[config.mk]
export PLATFORM = ihp-sg13g2
export DESIGN_NAME = lsu_arbiter_flat
export DESIGN_NICKNAME = d
export VERILOG_FILES = /design/src/rtl/lsu_arbiter_if.sv /design/src/rtl/lsu_arbiter.sv /design/src/flat_wrapper.sv
export SDC_FILE = /design/constraint.sdc
export NUM_CORES = 1
export LEC_CHECK = 0
export ABC_AREA = 1
export BUFFER_PORTS_ARGS = -buffer_cell sg13g2_buf_2
export CAP_MARGIN = 20
export CORE_ASPECT_RATIO = 0.75
export CORE_MARGIN = 20
export CORE_UTILIZATION = 38
export CTS_CLUSTER_SIZE = 7
export DETAILED_ROUTE_END_ITERATION = 10
export PLACE_DENSITY = 0.7
export SYNTH_ARGS = -nofsm -noshare
export SYNTH_HDL_FRONTEND = slang
export SYNTH_SLANG_ARGS = --single-unit
[constraint.sdc]
create_clock -name clk_i -period 1 [get_ports clk_i]
set_input_delay 0.15 -clock clk_i [delete_from_list [all_inputs] [get_ports clk_i]]
set_output_delay 0.15 -clock clk_i [all_outputs]
set_load 0.01 [all_outputs]
[src/rtl/lsu_arbiter_if.sv]
// Shared request/response types and the requester/LSU bundle used by lsu_arbiter.
// The arbiter drives the slave modport; requesters and the LSU sit on the master side.
package lsu_arbiter_pkg;
    typedef enum logic [1:0] {
        LSU_LOAD   = 2'd0,
        LSU_STORE  = 2'd1,
        LSU_LOCK   = 2'd2,
        LSU_INSERT = 2'd3
    } lsu_op_t;

    typedef struct packed {
        logic        val;
        lsu_op_t     lsu_op;
        logic [31:0] addr;
        logic [31:0] data;
    } header_data_req_t;

    typedef struct packed {
        logic        val;
        logic        err;
        logic [31:0] data;
    } header_data_rsp_t;
endpackage

interface lsu_arbiter_if #(
    parameter int NUM_REQ = 2,
    parameter int IDX_W   = $clog2(NUM_REQ)
);
    lsu_arbiter_pkg::header_data_req_t [NUM_REQ-1:0] req_i;
    logic [NUM_REQ-1:0]                              req_rdy_o;
    lsu_arbiter_pkg::header_data_rsp_t [NUM_REQ-1:0] rsp_o;
    logic [NUM_REQ-1:0]                              rsp_rdy_i;
    logic [NUM_REQ-1:0]                              lock_hold_i;
    lsu_arbiter_pkg::header_data_req_t               lsu_req_o;
    logic                                            lsu_ready_i;
    lsu_arbiter_pkg::header_data_rsp_t               lsu_rsp_i;
    logic                                            lsu_rsp_rdy_o;
    logic [IDX_W-1:0]                                grant_o;
    logic                                            busy_o;

    modport slave (
        input  req_i, rsp_rdy_i, lock_hold_i, lsu_ready_i, lsu_rsp_i,
        output req_rdy_o, rsp_o, lsu_req_o, lsu_rsp_rdy_o, grant_o, busy_o
    );

    modport master (
        output req_i, rsp_rdy_i, lock_hold_i, lsu_ready_i, lsu_rsp_i,
        input  req_rdy_o, rsp_o, lsu_req_o, lsu_rsp_rdy_o, grant_o, busy_o
    );
endinterface

[src/rtl/lsu_arbiter.sv]
// Round-robin arbiter sharing one LSU among NUM_REQ requesters, one transaction in flight.
// Define LSU_ARB_LOCK_HOLD_EN to let the owner keep the LSU across transactions via lock_hold_i.
module lsu_arbiter
    import lsu_arbiter_pkg::*;
#(
    parameter int NUM_REQ = 2,
    parameter int IDX_W   = $clog2(NUM_REQ)
) (
    input  logic          clk_i,
    input  logic          rst_i,
    lsu_arbiter_if.slave  bus
);

    typedef enum logic [1:0] {
        ST_IDLE     = 2'd0,
        ST_ISSUE    = 2'd1,
        ST_WAIT_RSP = 2'd2
`ifdef LSU_ARB_LOCK_HOLD_EN
        , ST_HOLD   = 2'd3
`endif
    } state_t;

    state_t                          state_r;
    logic [IDX_W-1:0]                grant_r;
    logic [IDX_W-1:0]                last_grant_r;
    header_data_req_t                lsu_req_r;

    logic                            pick_val_s;
    logic [IDX_W-1:0]                pick_idx_s;
    logic                            accept_s;
    logic [IDX_W-1:0]                acc_idx_s;
    logic [NUM_REQ-1:0]              req_rdy_s;
    header_data_req_t                acc_req_s;
    header_data_rsp_t [NUM_REQ-1:0]  rsp_s;
    logic                            lsu_rsp_rdy_s;
    logic                            rsp_done_s;
    logic                            hold_s;

`ifdef LSU_ARB_LOCK_HOLD_EN
    assign hold_s = bus.lock_hold_i[grant_r];
`else
    logic lock_hold_unused_s;
    assign lock_hold_unused_s = ^bus.lock_hold_i;
    assign hold_s = 1'b0;
`endif

    // Round-robin search from last_grant+1; iterating backwards lets the nearest candidate win.
    always_comb begin
        pick_val_s = 1'b0;
        pick_idx_s = '0;
        for (int i = NUM_REQ; i >= 1; i--) begin
            pick_idx_s = bus.req_i[IDX_W'((int'(last_grant_r) + i) % NUM_REQ)].val
                         ? IDX_W'((int'(last_grant_r) + i) % NUM_REQ) : pick_idx_s;
            pick_val_s = pick_val_s | bus.req_i[IDX_W'((int'(last_grant_r) + i) % NUM_REQ)].val;
        end
    end

    // Acceptance: any requester in IDLE, only the lock owner in HOLD.
    always_comb begin
        accept_s  = 1'b0;
        acc_idx_s = pick_idx_s;
        req_rdy_s = '0;
        case (state_r)
            ST_IDLE: begin
                accept_s  = pick_val_s;
                acc_idx_s = pick_idx_s;
            end
`ifdef LSU_ARB_LOCK_HOLD_EN
            ST_HOLD: begin
                accept_s  = bus.req_i[grant_r].val;
                acc_idx_s = grant_r;
            end
`endif
            default: begin
                accept_s  = 1'b0;
                acc_idx_s = pick_idx_s;
            end
        endcase
        req_rdy_s[acc_idx_s] = accept_s;
        acc_req_s            = bus.req_i[acc_idx_s];
        acc_req_s.val        = 1'b1;
    end

    // Response path is a zero-latency pass-through to the owner only.
    always_comb begin
        rsp_s         = '0;
        lsu_rsp_rdy_s = 1'b0;
        if (state_r == ST_WAIT_RSP) begin
            rsp_s[grant_r] = bus.lsu_rsp_i;
            lsu_rsp_rdy_s  = bus.rsp_rdy_i[grant_r];
        end else begin
            rsp_s         = '0;
            lsu_rsp_rdy_s = 1'b0;
        end
    end

    assign rsp_done_s = (state_r == ST_WAIT_RSP) & bus.lsu_rsp_i.val & bus.rsp_rdy_i[grant_r];

    // Transaction FSM; lsu_req_r doubles as the latched request and the registered LSU output.
    always_ff @(posedge clk_i) begin
        if (rst_i) begin
            state_r      <= ST_IDLE;
            grant_r      <= '0;
            last_grant_r <= IDX_W'(NUM_REQ - 1);
            lsu_req_r    <= '0;
        end else begin
            case (state_r)
                ST_IDLE: begin
                    if (accept_s) begin
                        lsu_req_r    <= acc_req_s;
                        grant_r      <= acc_idx_s;
                        last_grant_r <= acc_idx_s;
                        state_r      <= ST_ISSUE;
                    end
                end
                ST_ISSUE: begin
                    if (bus.lsu_ready_i) begin
                        lsu_req_r.val <= 1'b0;
                        state_r       <= ST_WAIT_RSP;
                    end
                end
                ST_WAIT_RSP: begin
                    if (rsp_done_s) begin
`ifdef LSU_ARB_LOCK_HOLD_EN
                        state_r <= hold_s ? ST_HOLD : ST_IDLE;
`else
                        state_r <= hold_s ? ST_WAIT_RSP : ST_IDLE;
`endif
                    end
                end
`ifdef LSU_ARB_LOCK_HOLD_EN
                ST_HOLD: begin
                    if (accept_s) begin
                        lsu_req_r <= acc_req_s;
                        state_r   <= ST_ISSUE;
                    end else if (!bus.lock_hold_i[grant_r]) begin
                        state_r <= ST_IDLE;
                    end
                end
`endif
                default: begin
                    state_r   <= ST_IDLE;
                    lsu_req_r <= '0;
                end
            endcase
        end
    end

    assign bus.req_rdy_o     = req_rdy_s;
    assign bus.rsp_o         = rsp_s;
    assign bus.lsu_rsp_rdy_o = lsu_rsp_rdy_s;
    assign bus.lsu_req_o     = lsu_req_r;
    assign bus.grant_o       = grant_r;
    assign bus.busy_o        = (state_r != ST_IDLE);

endmodule

[src/flat_wrapper.sv]
// flat-port wrapper written by rule: the top's interface ports become plain ports
module lsu_arbiter_flat import lsu_arbiter_pkg::*;
#(
    parameter int NUM_REQ = 2,
    parameter int IDX_W   = $clog2(NUM_REQ)
)
  (clk_i, rst_i, bus_req_i, bus_rsp_rdy_i, bus_lock_hold_i, bus_lsu_ready_i, bus_lsu_rsp_i, bus_req_rdy_o, bus_rsp_o, bus_lsu_req_o, bus_lsu_rsp_rdy_o, bus_grant_o, bus_busy_o);
  lsu_arbiter_if #(.NUM_REQ(NUM_REQ), .IDX_W(IDX_W)) bus_i ();
  input  logic clk_i;
  input  logic rst_i;
  input wire logic [$bits(bus_i.req_i)-1:0] bus_req_i;
  input wire logic [$bits(bus_i.rsp_rdy_i)-1:0] bus_rsp_rdy_i;
  input wire logic [$bits(bus_i.lock_hold_i)-1:0] bus_lock_hold_i;
  input wire logic [$bits(bus_i.lsu_ready_i)-1:0] bus_lsu_ready_i;
  input wire logic [$bits(bus_i.lsu_rsp_i)-1:0] bus_lsu_rsp_i;
  output wire logic [$bits(bus_i.req_rdy_o)-1:0] bus_req_rdy_o;
  output wire logic [$bits(bus_i.rsp_o)-1:0] bus_rsp_o;
  output wire logic [$bits(bus_i.lsu_req_o)-1:0] bus_lsu_req_o;
  output wire logic [$bits(bus_i.lsu_rsp_rdy_o)-1:0] bus_lsu_rsp_rdy_o;
  output wire logic [$bits(bus_i.grant_o)-1:0] bus_grant_o;
  output wire logic [$bits(bus_i.busy_o)-1:0] bus_busy_o;
  assign bus_i.req_i = bus_req_i;
  assign bus_i.rsp_rdy_i = bus_rsp_rdy_i;
  assign bus_i.lock_hold_i = bus_lock_hold_i;
  assign bus_i.lsu_ready_i = bus_lsu_ready_i;
  assign bus_i.lsu_rsp_i = bus_lsu_rsp_i;
  assign bus_req_rdy_o = bus_i.req_rdy_o;
  assign bus_rsp_o = bus_i.rsp_o;
  assign bus_lsu_req_o = bus_i.lsu_req_o;
  assign bus_lsu_rsp_rdy_o = bus_i.lsu_rsp_rdy_o;
  assign bus_grant_o = bus_i.grant_o;
  assign bus_busy_o = bus_i.busy_o;
  lsu_arbiter #(.NUM_REQ(NUM_REQ), .IDX_W(IDX_W)) u_core (.clk_i(clk_i), .rst_i(rst_i), .bus(bus_i));
endmodule
; ---- Word-level counts from Yosys, hierarchy flattened
; Cells that the tools add are included.
[totals]
register_bits = 71
in_bits = 175
out_inout_bits = 140
wordCells = 61
[classes]
add_sub_neg = 2
order_cmp = 6
eq_ne = 5
n_mux = 25
bitwise_logic = 7
n_reduce_logical = 9
[ops]
columns = cell, count
row1 = $mux W67, 5
row2 = $mux W66, 2
row3 = $pmux W66 S2, 1
row4 = $and A68 B68 Y68, 1
row5 = $mux W68, 1
row6 = $demux W34 S1, 1
row7 = $mux W34, 1
row8 = $mux W1, 8
row9 = $lt A1 B3 Y1 const B, 2
row10 = $mux W2, 3
row11 = $pmux W2 S3, 1
row12 = $reduce_and A3 Y1, 2
row13 = $lt A1 B2 Y1 const B, 2
row14 = $ne A2 B1 Y1 const B, 2
row15 = $reduce_and A2 Y1, 2
row16 = $pmux W1 S3, 1
row17 = $add A1 B1 Y1 const B, 2
row18 = $and A1 B1 Y1, 2
row19 = $and A2 B2 Y2, 1
row20 = $eq A2 B1 Y1 const B, 1
row21 = $eq A2 B2 Y1 const B, 1
row22 = $ge A1 B1 Y1 const B, 2
row23 = $logic_and A1 B1 Y1, 2
row24 = $logic_not A2 Y1, 1
row25 = other kinds (6), 7

; ---- Logic depth before layout (Yosys ltp)
; Gate-level depths: netlist of the first run.
[depth]
ltp_word = 11
ltp_mapped = 8
ltp_nobuf = 6

; ---- Worst setup path after synthesis of the first run
; No wires, ideal clock.
[synth_timing]
path_kind = register to register
from = reg u_core.state_r[0]
to = reg u_core.lsu_req_r, in the netlist u_core.bus.lsu_req_o[33]
setup_time_ps = 128
t_arrival_ps = 762
required_time_ps = 872
path_slack_ps = 110
path_stages_with_launch = 9
path_buffers = 3
cell_sequence = dfrbpq_1 > inv_4 > nand2_2 > nor2_2 > buf_8 > buf_16 > buf_16 > nand3_1 > a21oi_2
[synth_between]
elab_chain_len = 4
[synth_rtl]
columns = item, line_no
row1 = from (decl), lsu_arbiter.sv:23  ; state_t state_r;
row2 = from (signal assigned), lsu_arbiter.sv:127  ; state_r <= hold_s ? ST_WAIT_RSP : ST_IDLE;
row3 = $logic_not A2 Y1 (tied with other cells), "lsu_arbiter.sv:63, lsu_arbiter.sv:107"
row4 = $mux W1 or $reduce_or A2 Y1 (tied branches), n/a
row5 = $ne A2 B1 Y1 (no line) or $not A1 Y1 (tied branches), n/a
row6 = $reduce_and A2 Y1 (no line), n/a
row7 = to (signal assigned), lsu_arbiter.sv:110  ; lsu_req_r <= acc_req_s;
row8 = to (decl), lsu_arbiter.sv:26  ; header_data_req_t lsu_req_r;
; Parallel ways exist; a longest one is shown, timed or not.
; A chain may end at the register's enable or synchronous reset.

; ---- Final worst setup path of the first run
[layout_timing]
from = reg u_core.state_r[0]
to = out bus_rsp_o[56]
[layout_between]
elab_chain_len = 2
[layout_rtl]
columns = item, line_no
row1 = $eq A2 B2 Y1, lsu_arbiter.sv:88  ; if (state_r == ST_WAIT_RSP) begin
row2 = $mux W68, lsu_arbiter.sv:88
row3 = to (decl), flat_wrapper.sv:17  ; output wire logic [$bits(bus_i.rsp_o)-1:0] bus_rsp_o;
; No other way between the ends.

==> reports/results.ini, run 1 <==
[timing]
worst_pin_slew_ns=0.173
rsz0062_at_grt=yes
drv_fanout=1
final.min_clock_period_ns=1.19
relSlewSlack=0.931
fin_worst_skew_ns=0.00688
hold_violations=0
hold_slack_ns=0.0981
setup_ws_ns=-0.191
slew_violations=0
clock.fmax_mhz=840
setup_viol=116
post-route-period-util=1.19

[global_route]
grt_pass1_vias=5268
grt_max_degree=17
grt-ovfl-total=0
grt_use_total=0.0953
antenna_found_initial=0
grt_pass1_wl_um=37900

[finish]
stdcell_area_um2=13400
fillCellCount=1166
fin_nets=1211
layout-drive-gt1-share=0.500
n_antenna_cell=0
fin_cells=1043
syn_to_final_growth_pct=57.8

[clock_tree]
cts.clk_slew.worst_paths_ns=0.03
cts_root_buf=buf_8
clock_latency_ns=0.30
clock-sinks=71
h-tree-depth=4
numCtsBuffers=17
clock_path_buffers=2
hold_buffers=0
cts_tree=built

[power]
ir_worst_vdd_uv=16800
leakage_nw=614
p_per_area_nw_per_um2=689

[die]
initial_utilization=0.396
die_y_um=170
row_count=33
core_area_um2=21500
die_area_um2=36100
ios=315
tap-cell-count=0
die_w_um=213

[routing]
viasPerCell=4.75
wl_per_cell_um=25.4
first_iter_violations=172
drtAntennaViolNets=0
drcViolationCount=0
drt_wl_total_um=26500
vias=4951
first_pass_iters=4

[min_path]
whs_path_depth=4
hold_start=bus_lsu_ready_i
holdPathEnd=u_core.state_r[0]
hold_class=input port to flop

[synthesis]
ys_seq_area_frac=0.409
yosysUniqueCellTypes=21
syn_avg_cell_area_um2=14.5
synth_top_area_share=0.409
yosys-top-cells-area=dfrbpq_1, nand2b_1, nand3_1, a21oi_2, nor2_1
ys_ff_latch=71
synthesis.area_um2=8510
synth_largest_area_cell=dfrbpq_1
ys_warn_count=1
syn_inst=589

[critical_path]
cp-end-kind=primary output
crit_type=flop to primary output
worstReg2RegStart=u_core.state_r[1]
arrival_ns=1.04
crit_path_max_fanout=8
ff2ff_path_depth=10
cp.required_ns=0.85
cp-start-kind=flop
worst-r2r-setup-slack_ns=-0.13
r2r_end=u_core.bus.lsu_req_o[59]

[run_status]
status=finished with violations
violations=fanout limit, setup timing

[place]
io_buffers=311
place_area_um2=11900
place.gp.congestion=0.608
post-place-cells=1001
dpl_worst_slack_ns=-0.140
hpwl_um=22200

[flow_run]
cap_viol_max_count=0

## worst max path at each step
stage,end,slack [ns],from,cells past startpoint
final,bus_rsp_o[56],-0.19,u_core.state_r[0],6
after floorplan,u_core.bus.lsu_req_o[33],0.11,u_core.state_r[0],8
after CTS,bus_rsp_o[58],-0.22,u_core.state_r[1],7
after detailed placement,u_core.bus.lsu_req_o[53],-0.14,u_core.state_r[0],8
after global routing,bus_rsp_o[4],-0.27,u_core.state_r[1],7
after global placement,u_core.bus.lsu_req_o[9],0.01,u_core.last_grant_r,7
## state kept, by name, summed over array words and instances (netlist names)
signal                count
u_core.bus.lsu_req_o     67
u_core.last_grant_r       1
u_core.state_r            2
u_core.bus.grant_o        1
## cell usage in the layout (no fill, tap or decap)
cell,count
buf_2,329
nand2b_1,132
tiehi,71
dfrbpq_1,68
nand3_1,67
inv_1,47
nand2_2,45
nor2_2,42
a21oi_2,41
nor2_1,37
buf_1,33
nand2_1,31
a21oi_1,28
buf_8,23
buf_16,23
buf_4,12
inv_4,3
nor2b_1,3
dfrbpq_2,3
o21ai_1,2
inv_2,1
and2_1,1
nor3_1,1
## stage by stage
stage	power (W)	utilization	TNS (ns)
2_1_floorplan	0.00516	-	0
3_3_place_gp	0.00572	0.555	0
3_5_place_dp	0.00573	0.556	-1.01
4_1_cts	0.00926	0.612	-15.38
5_1_grt	0.00962	0.625	-23.16
6_report	0.00926	0.625	-13.46
## synth_stat cells (all sizes together)
master and count:
nor2b 3, inv 42, nand2b 132, o21ai 2, buf 45, nor3 1
nor2 79, dfrbpq 71, a21oi 69, nand3 67, nand2 76, and2 1
tiehi 1
## layer usage
metal	track usage	routed length (µm)	up-vias
Metal1	-	-	2737
Metal3	0.161	12000	28
Metal2	0.228	14200	2186
Metal5	0	0	-
Metal4	0	293	0
## critical path: stages (launching register included)
cell and delay (ns):
dfrbpq_2 0.21, nor2_2 0.11, nand2_2 0.10, buf_8 0.11, buf_8 0.08, nor2_2 0.05, buf_2 0.09
## cell families (layout without fill, tap and decap cells)
kind of cell / Yosys count / in the layout / share of synthesized area
buffers and inverters: 87 / 471 / 0.120
other: 1 / 71 / 0.000853
AO/OA/AOI/OAI: 71 / 71 / 0.101
flip-flops: 71 / 71 / 0.409
AND/OR/NAND/NOR: 359 / 359 / 0.370
## layout make-up
type                            instances  area [µm²]  share of cell area
Sequential cell                        71        3480               0.259
Clock buffer                           17         749              0.0558
Multi-Input combinational cell        430        4160               0.309
Inverter                               42         247              0.0184
Tie cell                               71         515              0.0383
Clock inverter                          9        49.0             0.00365
Timing Repair Buffer                  403        4230               0.315
## where the power goes
part / switching, W / total (W) / internal, W
Sequential: 0.0000861 / 0.00420 / 0.00412
Combinational: 0.000795 / 0.00164 / 0.000844
Clock: 0.00100 / 0.00342 / 0.00242
## what timing repair did
item | CTS | global route
pin swaps | 9 | 20
resized for setup | 57 | 32
setup buffers | 14 | 4
setup endpoints to repair | 80 | 137
Power figures use the tool's default switching activity.
==> inputs of run 2 (changes only) <==
--- a/config.mk
+++ b/config.mk
@@ -5,7 +5,6 @@
 export SDC_FILE = /design/constraint.sdc
 export NUM_CORES = 1
 export LEC_CHECK = 0
-export ABC_AREA = 1
 export BUFFER_PORTS_ARGS = -buffer_cell sg13g2_buf_2
 export CAP_MARGIN = 20
 export CORE_ASPECT_RATIO = 0.75
@@ -13,7 +12,7 @@
 export CORE_UTILIZATION = 38
 export CTS_CLUSTER_SIZE = 7
 export DETAILED_ROUTE_END_ITERATION = 10
-export PLACE_DENSITY = 0.7
+export PLACE_DENSITY = 0.72
 export SYNTH_ARGS = -nofsm -noshare
 export SYNTH_HDL_FRONTEND = slang
 export SYNTH_SLANG_ARGS = --single-unit
==> reports/results.ini, run 2 <==
[run_status]
status=finished with violations
violations=fanout limit, setup timing

[global_route]
grt-ovfl-total=0  ; unchanged
grt_pass1_vias=4709  ; -11%
antenna_found_initial=0  ; unchanged
grt_max_degree=17  ; unchanged
grt_use_total=0.0960  ; +0.000731
grt_pass1_wl_um=34700  ; -8.3%

[clock_tree]
clock_path_buffers=2  ; unchanged
numCtsBuffers=17  ; unchanged
hold_buffers=0  ; unchanged
clock-sinks=71  ; unchanged
cts_root_buf=buf_8
clock_latency_ns=0.29  ; about the same
cts_tree=built
h-tree-depth=4  ; unchanged
cts.clk_slew.worst_paths_ns=0.03  ; about the same

[critical_path]
crit_slowest_cell=dfrbpq_2
worstReg2RegStart=u_core.state_r[0]
worst-r2r-setup-slack_ns=-0.07  ; +0.06 ns
cpPeakStageDelay_ns=0.20  ; about the same
arrival_ns=1.05  ; about the same
crit_type=flop to primary output
crit_path_max_fanout=8  ; unchanged
ff2ff_path_depth=7  ; -3
worstPathCellList=inv_4 -> nor2_2 -> and2_2 -> buf_8 -> buf_16 -> and2_1 -> buf_2
cp-start-kind=flop
cp.required_ns=0.85  ; about the same
cp-end-kind=primary output
r2r_end=u_core.bus.lsu_req_o[20]

[synthesis]
ys_seq_area_frac=0.468  ; +0.0590
yosysUniqueCellTypes=26  ; +24%
ys_ff_latch=71  ; unchanged
synthesis.area_um2=7440  ; -13%
syn_inst=409  ; -31%
syn_avg_cell_area_um2=18.2  ; +26%
yosys-top-cells-area=dfrbpq_1, mux2_1, a22oi_1, and2_1, nor2_1
synth_top_area_share=0.468  ; +0.0590
synthFlopType=dfrbpq_1
yosysMostFrequentCell=and2_1
ys_warn_count=1  ; unchanged
synth_commonest_cells=and2_1, dfrbpq_1, nor2_1, mux2_1, a22oi_1
synth_largest_area_cell=dfrbpq_1

[timing]
setup_ws_ns=-0.203  ; -0.0123 ns
hold_slack_ns=0.0706  ; -0.0274 ns
hold_violations=0  ; unchanged
post-route-period-util=1.20  ; +0.0123
slew_violations=0  ; unchanged
relSlewSlack=0.933  ; +0.00188
setup_viol=132  ; +14%
rsz0062_at_grt=yes
clock.fmax_mhz=831  ; -1.0%
worst_pin_slew_ns=0.168  ; -0.00471 ns
fin_worst_skew_ns=0.00346  ; -0.00342 ns
drv_fanout=1  ; unchanged
final.min_clock_period_ns=1.20  ; +0.0123 ns

[finish]
fin_cells=857  ; -18%
fillCellCount=948  ; -19%
layout-drive-gt1-share=0.460  ; -0.0407
n_antenna_cell=0  ; unchanged
fin_nets=1025  ; -15%
largest_reg_flops=67  ; unchanged
fin_util=0.644  ; +0.0184
mostFrequentLayoutCells=buf_2, and2_1, tiehi, mux2_1, dfrbpq_1
layout_commonest_cell=buf_2
syn_to_final_growth_pct=63.4

[flow_run]
cap_viol_max_count=0  ; unchanged

[routing]
drcViolationCount=0  ; unchanged
viasPerCell=5.09  ; +7.2%
drt_wl_total_um=24300  ; -8.4%
wl_per_cell_um=28.4  ; +12%
first_pass_iters=4  ; unchanged
vias=4362  ; -12%
first_iter_violations=241  ; +40%
drtAntennaViolNets=0  ; unchanged

[min_path]
hold_class=input port to flop
whs_path_depth=2  ; -2
hold_start=rst_i
holdPathEnd=u_core.bus.lsu_req_o[45]

[place]
dpl_worst_slack_ns=-0.0525  ; +0.0870 ns
place.gp.congestion=0.615  ; +1.1%
hpwl_um=20600  ; -7.1%
io_buffers=311  ; unchanged
post-place-cells=816  ; -18%

[power]
leakage_nw=534  ; -13%
ir_worst_vdd_uv=9660  ; -43%
p_per_area_nw_per_um2=744  ; +7.9%

[die]
initial_utilization=0.394  ; -0.00233
core_area_um2=18900  ; -12%
die_y_um=161  ; -5.0%
die_area_um2=32500  ; -10%
tap-cell-count=0  ; unchanged
row_count=31  ; -6.1%
ios=315  ; unchanged
die_w_um=202  ; -5.3%

run 2: cell types whose count changed in the layout (fill, tap and decap cells not counted), sizes merged, moves of 40 or more:
cell / change
and2: +72
inv: -40
a21oi: -65
nand2: -73
nand2b: -129
mux2: +67
a22oi: +66
nand3: -67
run 2: area by class of cell:
type,count,area [µm²],share of cell area
tie cells,71,515,0.0424
inverters,2,16.3,0.00134
clock buffers,17,749,0.0616
clock inverters,9,49.0,0.00403
flip-flops and latches,71,3490,0.287
multi-input cells,294,3310,0.272
repair buffers,393,4040,0.332
run 2: layer usage:
metal / track usage / wire length [µm] / vias to the layer above
Metal1: - / - / 2294
Metal2: 0.241 / 13500 / 2013
Metal3: 0.151 / 10400 / 55
Metal4: 0.000811 / 375 / 0
Metal5: 0 / 0 / -
run 2: logic make-up (layout without fill, tap and decap cells):
group | count (synthesis) | after routing | synth area share
multiplexers | 67 | 67 | 0.163
AND/OR/NAND/NOR | 154 | 154 | 0.173
other | 1 | 71 | 0.000976
flip-flops | 71 | 71 | 0.468
AO/OA/AOI/OAI | 73 | 73 | 0.106
buffers and inverters | 43 | 421 | 0.0898
run 2: critical path, delay by kind of cell (launching register included):
family | cells | cell delay, ns
buffers and inverters | 4 | 0.30
AND/OR/NAND/NOR | 3 | 0.27
flip-flops | 1 | 0.20
run 2: worst max-delay path by stage:
| stage | from | end | slack [ns] |
|---|---|---|---|
| floorplan | u_core.state_r[1] | bus_rsp_o[37] | 0.09 |
| finish | u_core.state_r[1] | bus_rsp_o[66] | -0.20 |
| global route | u_core.state_r[1] | bus_rsp_o[34] | -0.25 |
| detailed placement | u_core.state_r[0] | u_core.bus.lsu_req_o[20] | -0.05 |
| global placement | u_core.state_r[0] | u_core.bus.lsu_req_o[19] | -0.01 |
| CTS | u_core.state_r[1] | bus_rsp_o[60] | -0.21 |
run 2: report_power, final:
group	switching, W	internal [W]
sequential	0.0000826	0.00412
combinational	0.000650	0.000814
clock	0.000968	0.00242
run 2: what timing repair did:
item	in CTS	in global routing
gates resized for setup	52	5
pin swaps	55	8
setup buffers	14	3
setup endpoints to repair	114	135
run 2: stage by stage:
stage	cell area, µm²	total power, W	TNS [ns]
3_3_place_gp	10900	0.00555	-0.0975
2_1_floorplan	7950	0.00499	0
3_5_place_dp	10900	0.00559	-0.987
6_report	12200	0.00905	-13.81
5_1_grt	12200	0.00936	-20.83
4_1_cts	12100	0.00909	-12.09
==> inputs of run 3 (changes only) <==
==> constraint.sdc (replaced) <==
create_clock -name clk_i -period 1 [get_ports clk_i]
set_input_delay 0.15 -clock clk_i [delete_from_list [all_inputs] [get_ports clk_i]]
set_output_delay 0.15 -clock clk_i [all_outputs]
set_load 0.005 [all_outputs]
==> reports/results.ini, run 3 (synthesis results as in run 2) <==
[run_status]
status=finished with violations
violations=fanout limit, setup timing

[critical_path]
cp-end-kind=primary output
crit_type=flop to primary output
cp-start-kind=flop
crit_path_max_fanout=6  ; -2
crit_path_start=u_core.state_r[1]
worstReg2RegStart=u_core.state_r[0]
cp.required_ns=0.85  ; about the same
arrival_ns=1.06  ; about the same

[finish]
layout-drive-gt1-share=0.463  ; +0.00350
fin_nets=1025  ; unchanged
fillCellCount=965  ; +1.8%
mostFrequentLayoutCells=buf_2, and2_1, tiehi
n_antenna_cell=0  ; unchanged
stdcell_area_um2=12200  ; +0.57%
fin_cells=857  ; unchanged
largest_reg_flops=67  ; unchanged
syn_to_final_growth_pct=64.4
layout_commonest_cell=buf_2

[global_route]
grt_pass1_vias=4705  ; -0.085%
grt_use_total=0.0957  ; -0.000301
grt_pass1_wl_um=34500  ; -0.75%
grt-ovfl-total=0  ; unchanged
antenna_found_initial=0  ; unchanged
grt_max_degree=17  ; unchanged

[min_path]
hold_class=input port to flop
hold_start=rst_i

[timing]
worst_pin_slew_ns=0.171  ; +0.00300 ns
drv_fanout=1  ; unchanged
fin_worst_skew_ns=0.00354  ; +0.0000853 ns
clock.fmax_mhz=829  ; -0.23%
relSlewSlack=0.932  ; -0.00120
setup_ws_ns=-0.206  ; -0.00276 ns
final.min_clock_period_ns=1.21  ; +0.00276 ns
post-route-period-util=1.21  ; +0.00276
slew_violations=0  ; unchanged
setup_viol=134  ; +1.5%
rsz0062_at_grt=yes
hold_violations=0  ; unchanged

[routing]
first_iter_violations=227  ; -5.8%
drcViolationCount=0  ; unchanged
viasPerCell=5.05  ; -0.80%
wl_metal2_um=13500  ; about the same
vias=4327  ; -0.80%
wl_per_cell_um=28.4  ; about the same
wl_metal3_um=10400  ; +0.13%
drt_wl_total_um=24300  ; about the same
dr_wl_metal4_um=382  ; +1.9%
first_pass_iters=4  ; unchanged
drtAntennaViolNets=0  ; unchanged

[die]
ios=315  ; unchanged
tap-cell-count=0  ; unchanged
core_area_um2=18900  ; unchanged
row_count=31  ; unchanged
die_area_um2=32500  ; unchanged
die_y_um=161  ; unchanged
initial_utilization=0.394  ; unchanged
die_w_um=202  ; unchanged

[place]
place_area_um2=10900  ; +0.18%
post-place-cells=817  ; +0.12%
place.gp.congestion=0.617  ; +0.41%
io_buffers=311  ; unchanged
hpwl_um=20400  ; -0.92%

[clock_tree]
h-tree-depth=4  ; unchanged
numCtsBuffers=17  ; unchanged
hold_buffers=0  ; unchanged
clock_path_buffers=2  ; unchanged
clock-sinks=71  ; unchanged
cts.clk_slew.worst_paths_ns=0.03  ; about the same
cts_root_buf=buf_8
cts_tree=built
clock_latency_ns=0.29  ; about the same

[power]
leakage_nw=526  ; -1.5%
p_per_area_nw_per_um2=737  ; -0.97%
ir_worst_vdd_uv=17400  ; +80%

[flow_run]
cap_viol_max_count=0  ; unchanged

## run 3: cell count changes in the layout (fill, tap and decap cells not counted)
cell,delta
and2_1,-1
buf_1,-4
buf_16,+1
buf_2,-1
buf_8,+1
and2_2,+1
nor2_2,-2
buf_4,+3
nor2_1,+2
## run 3: critical path, cell delays in order (launching register included)
cell,delay (ns)
dfrbpq_2,0.20
inv_4,0.03
nor2_2,0.06
and2_2,0.13
buf_8,0.10
buf_2,0.08
and2_1,0.09
buf_2,0.07
## run 3: final cells by class
cell class / count / area (µm²) / area share
multi-input combinational: 294 / 3300 / 0.270
tie: 71 / 515 / 0.0421
inverter: 2 / 16.3 / 0.00134
timing repair buffer: 393 / 4110 / 0.336
sequential: 71 / 3490 / 0.285
clock inverter: 9 / 49.0 / 0.00401
clock buffer: 17 / 749 / 0.0613
## run 3: timing repair
item | 4_1_cts | 5_1_grt
endpoints found under the setup margin | 125 | 137
gates resized for setup | 43 | 15
pin swaps | 52 | 10
cloned | 0 | 0
setup buffers | 17 | 2
## run 3: worst paths after layout
check,end,slack (ns),cells after the start
max,bus_rsp_o[50],-0.21,7
min,u_core.bus.lsu_req_o[20],0.05,2
max reg2reg,u_core.bus.lsu_req_o[64],-0.08,7
min reg2reg,u_core.bus.lsu_req_o[1],0.32,2
## run 3: power by group
part	total [W]	switching [W]	internal (W)
registers	0.00420	0.0000817	0.00412
clock network	0.00338	0.000967	0.00242
logic	0.00143	0.000603	0.000826
total	0.00901	0.00165	0.00736
## run 3: metrics by stage
stage	utilization	setup slack, ns	hold WS (ns)	total power [W]	TNS, ns
floorplan	-	0.106	0.263	0.00494	0
global placement	0.576	-0.0144	0.303	0.00552	-0.119
detailed placement	0.576	-0.0457	0.313	0.00555	-1.14
CTS	0.640	-0.193	0.0399	0.00905	-13.64
global route	0.647	-0.266	0.0471	0.00932	-22.18
finish	0.647	-0.206	0.0537	0.00901	-13.79
## run 3: metal layers
layer | global-route usage | share of wire
Metal4 | 0.00352 | 0.016
Metal3 | 0.148 | 0.43
Metal2 | 0.241 | 0.56
Metal5 | 0 | 0
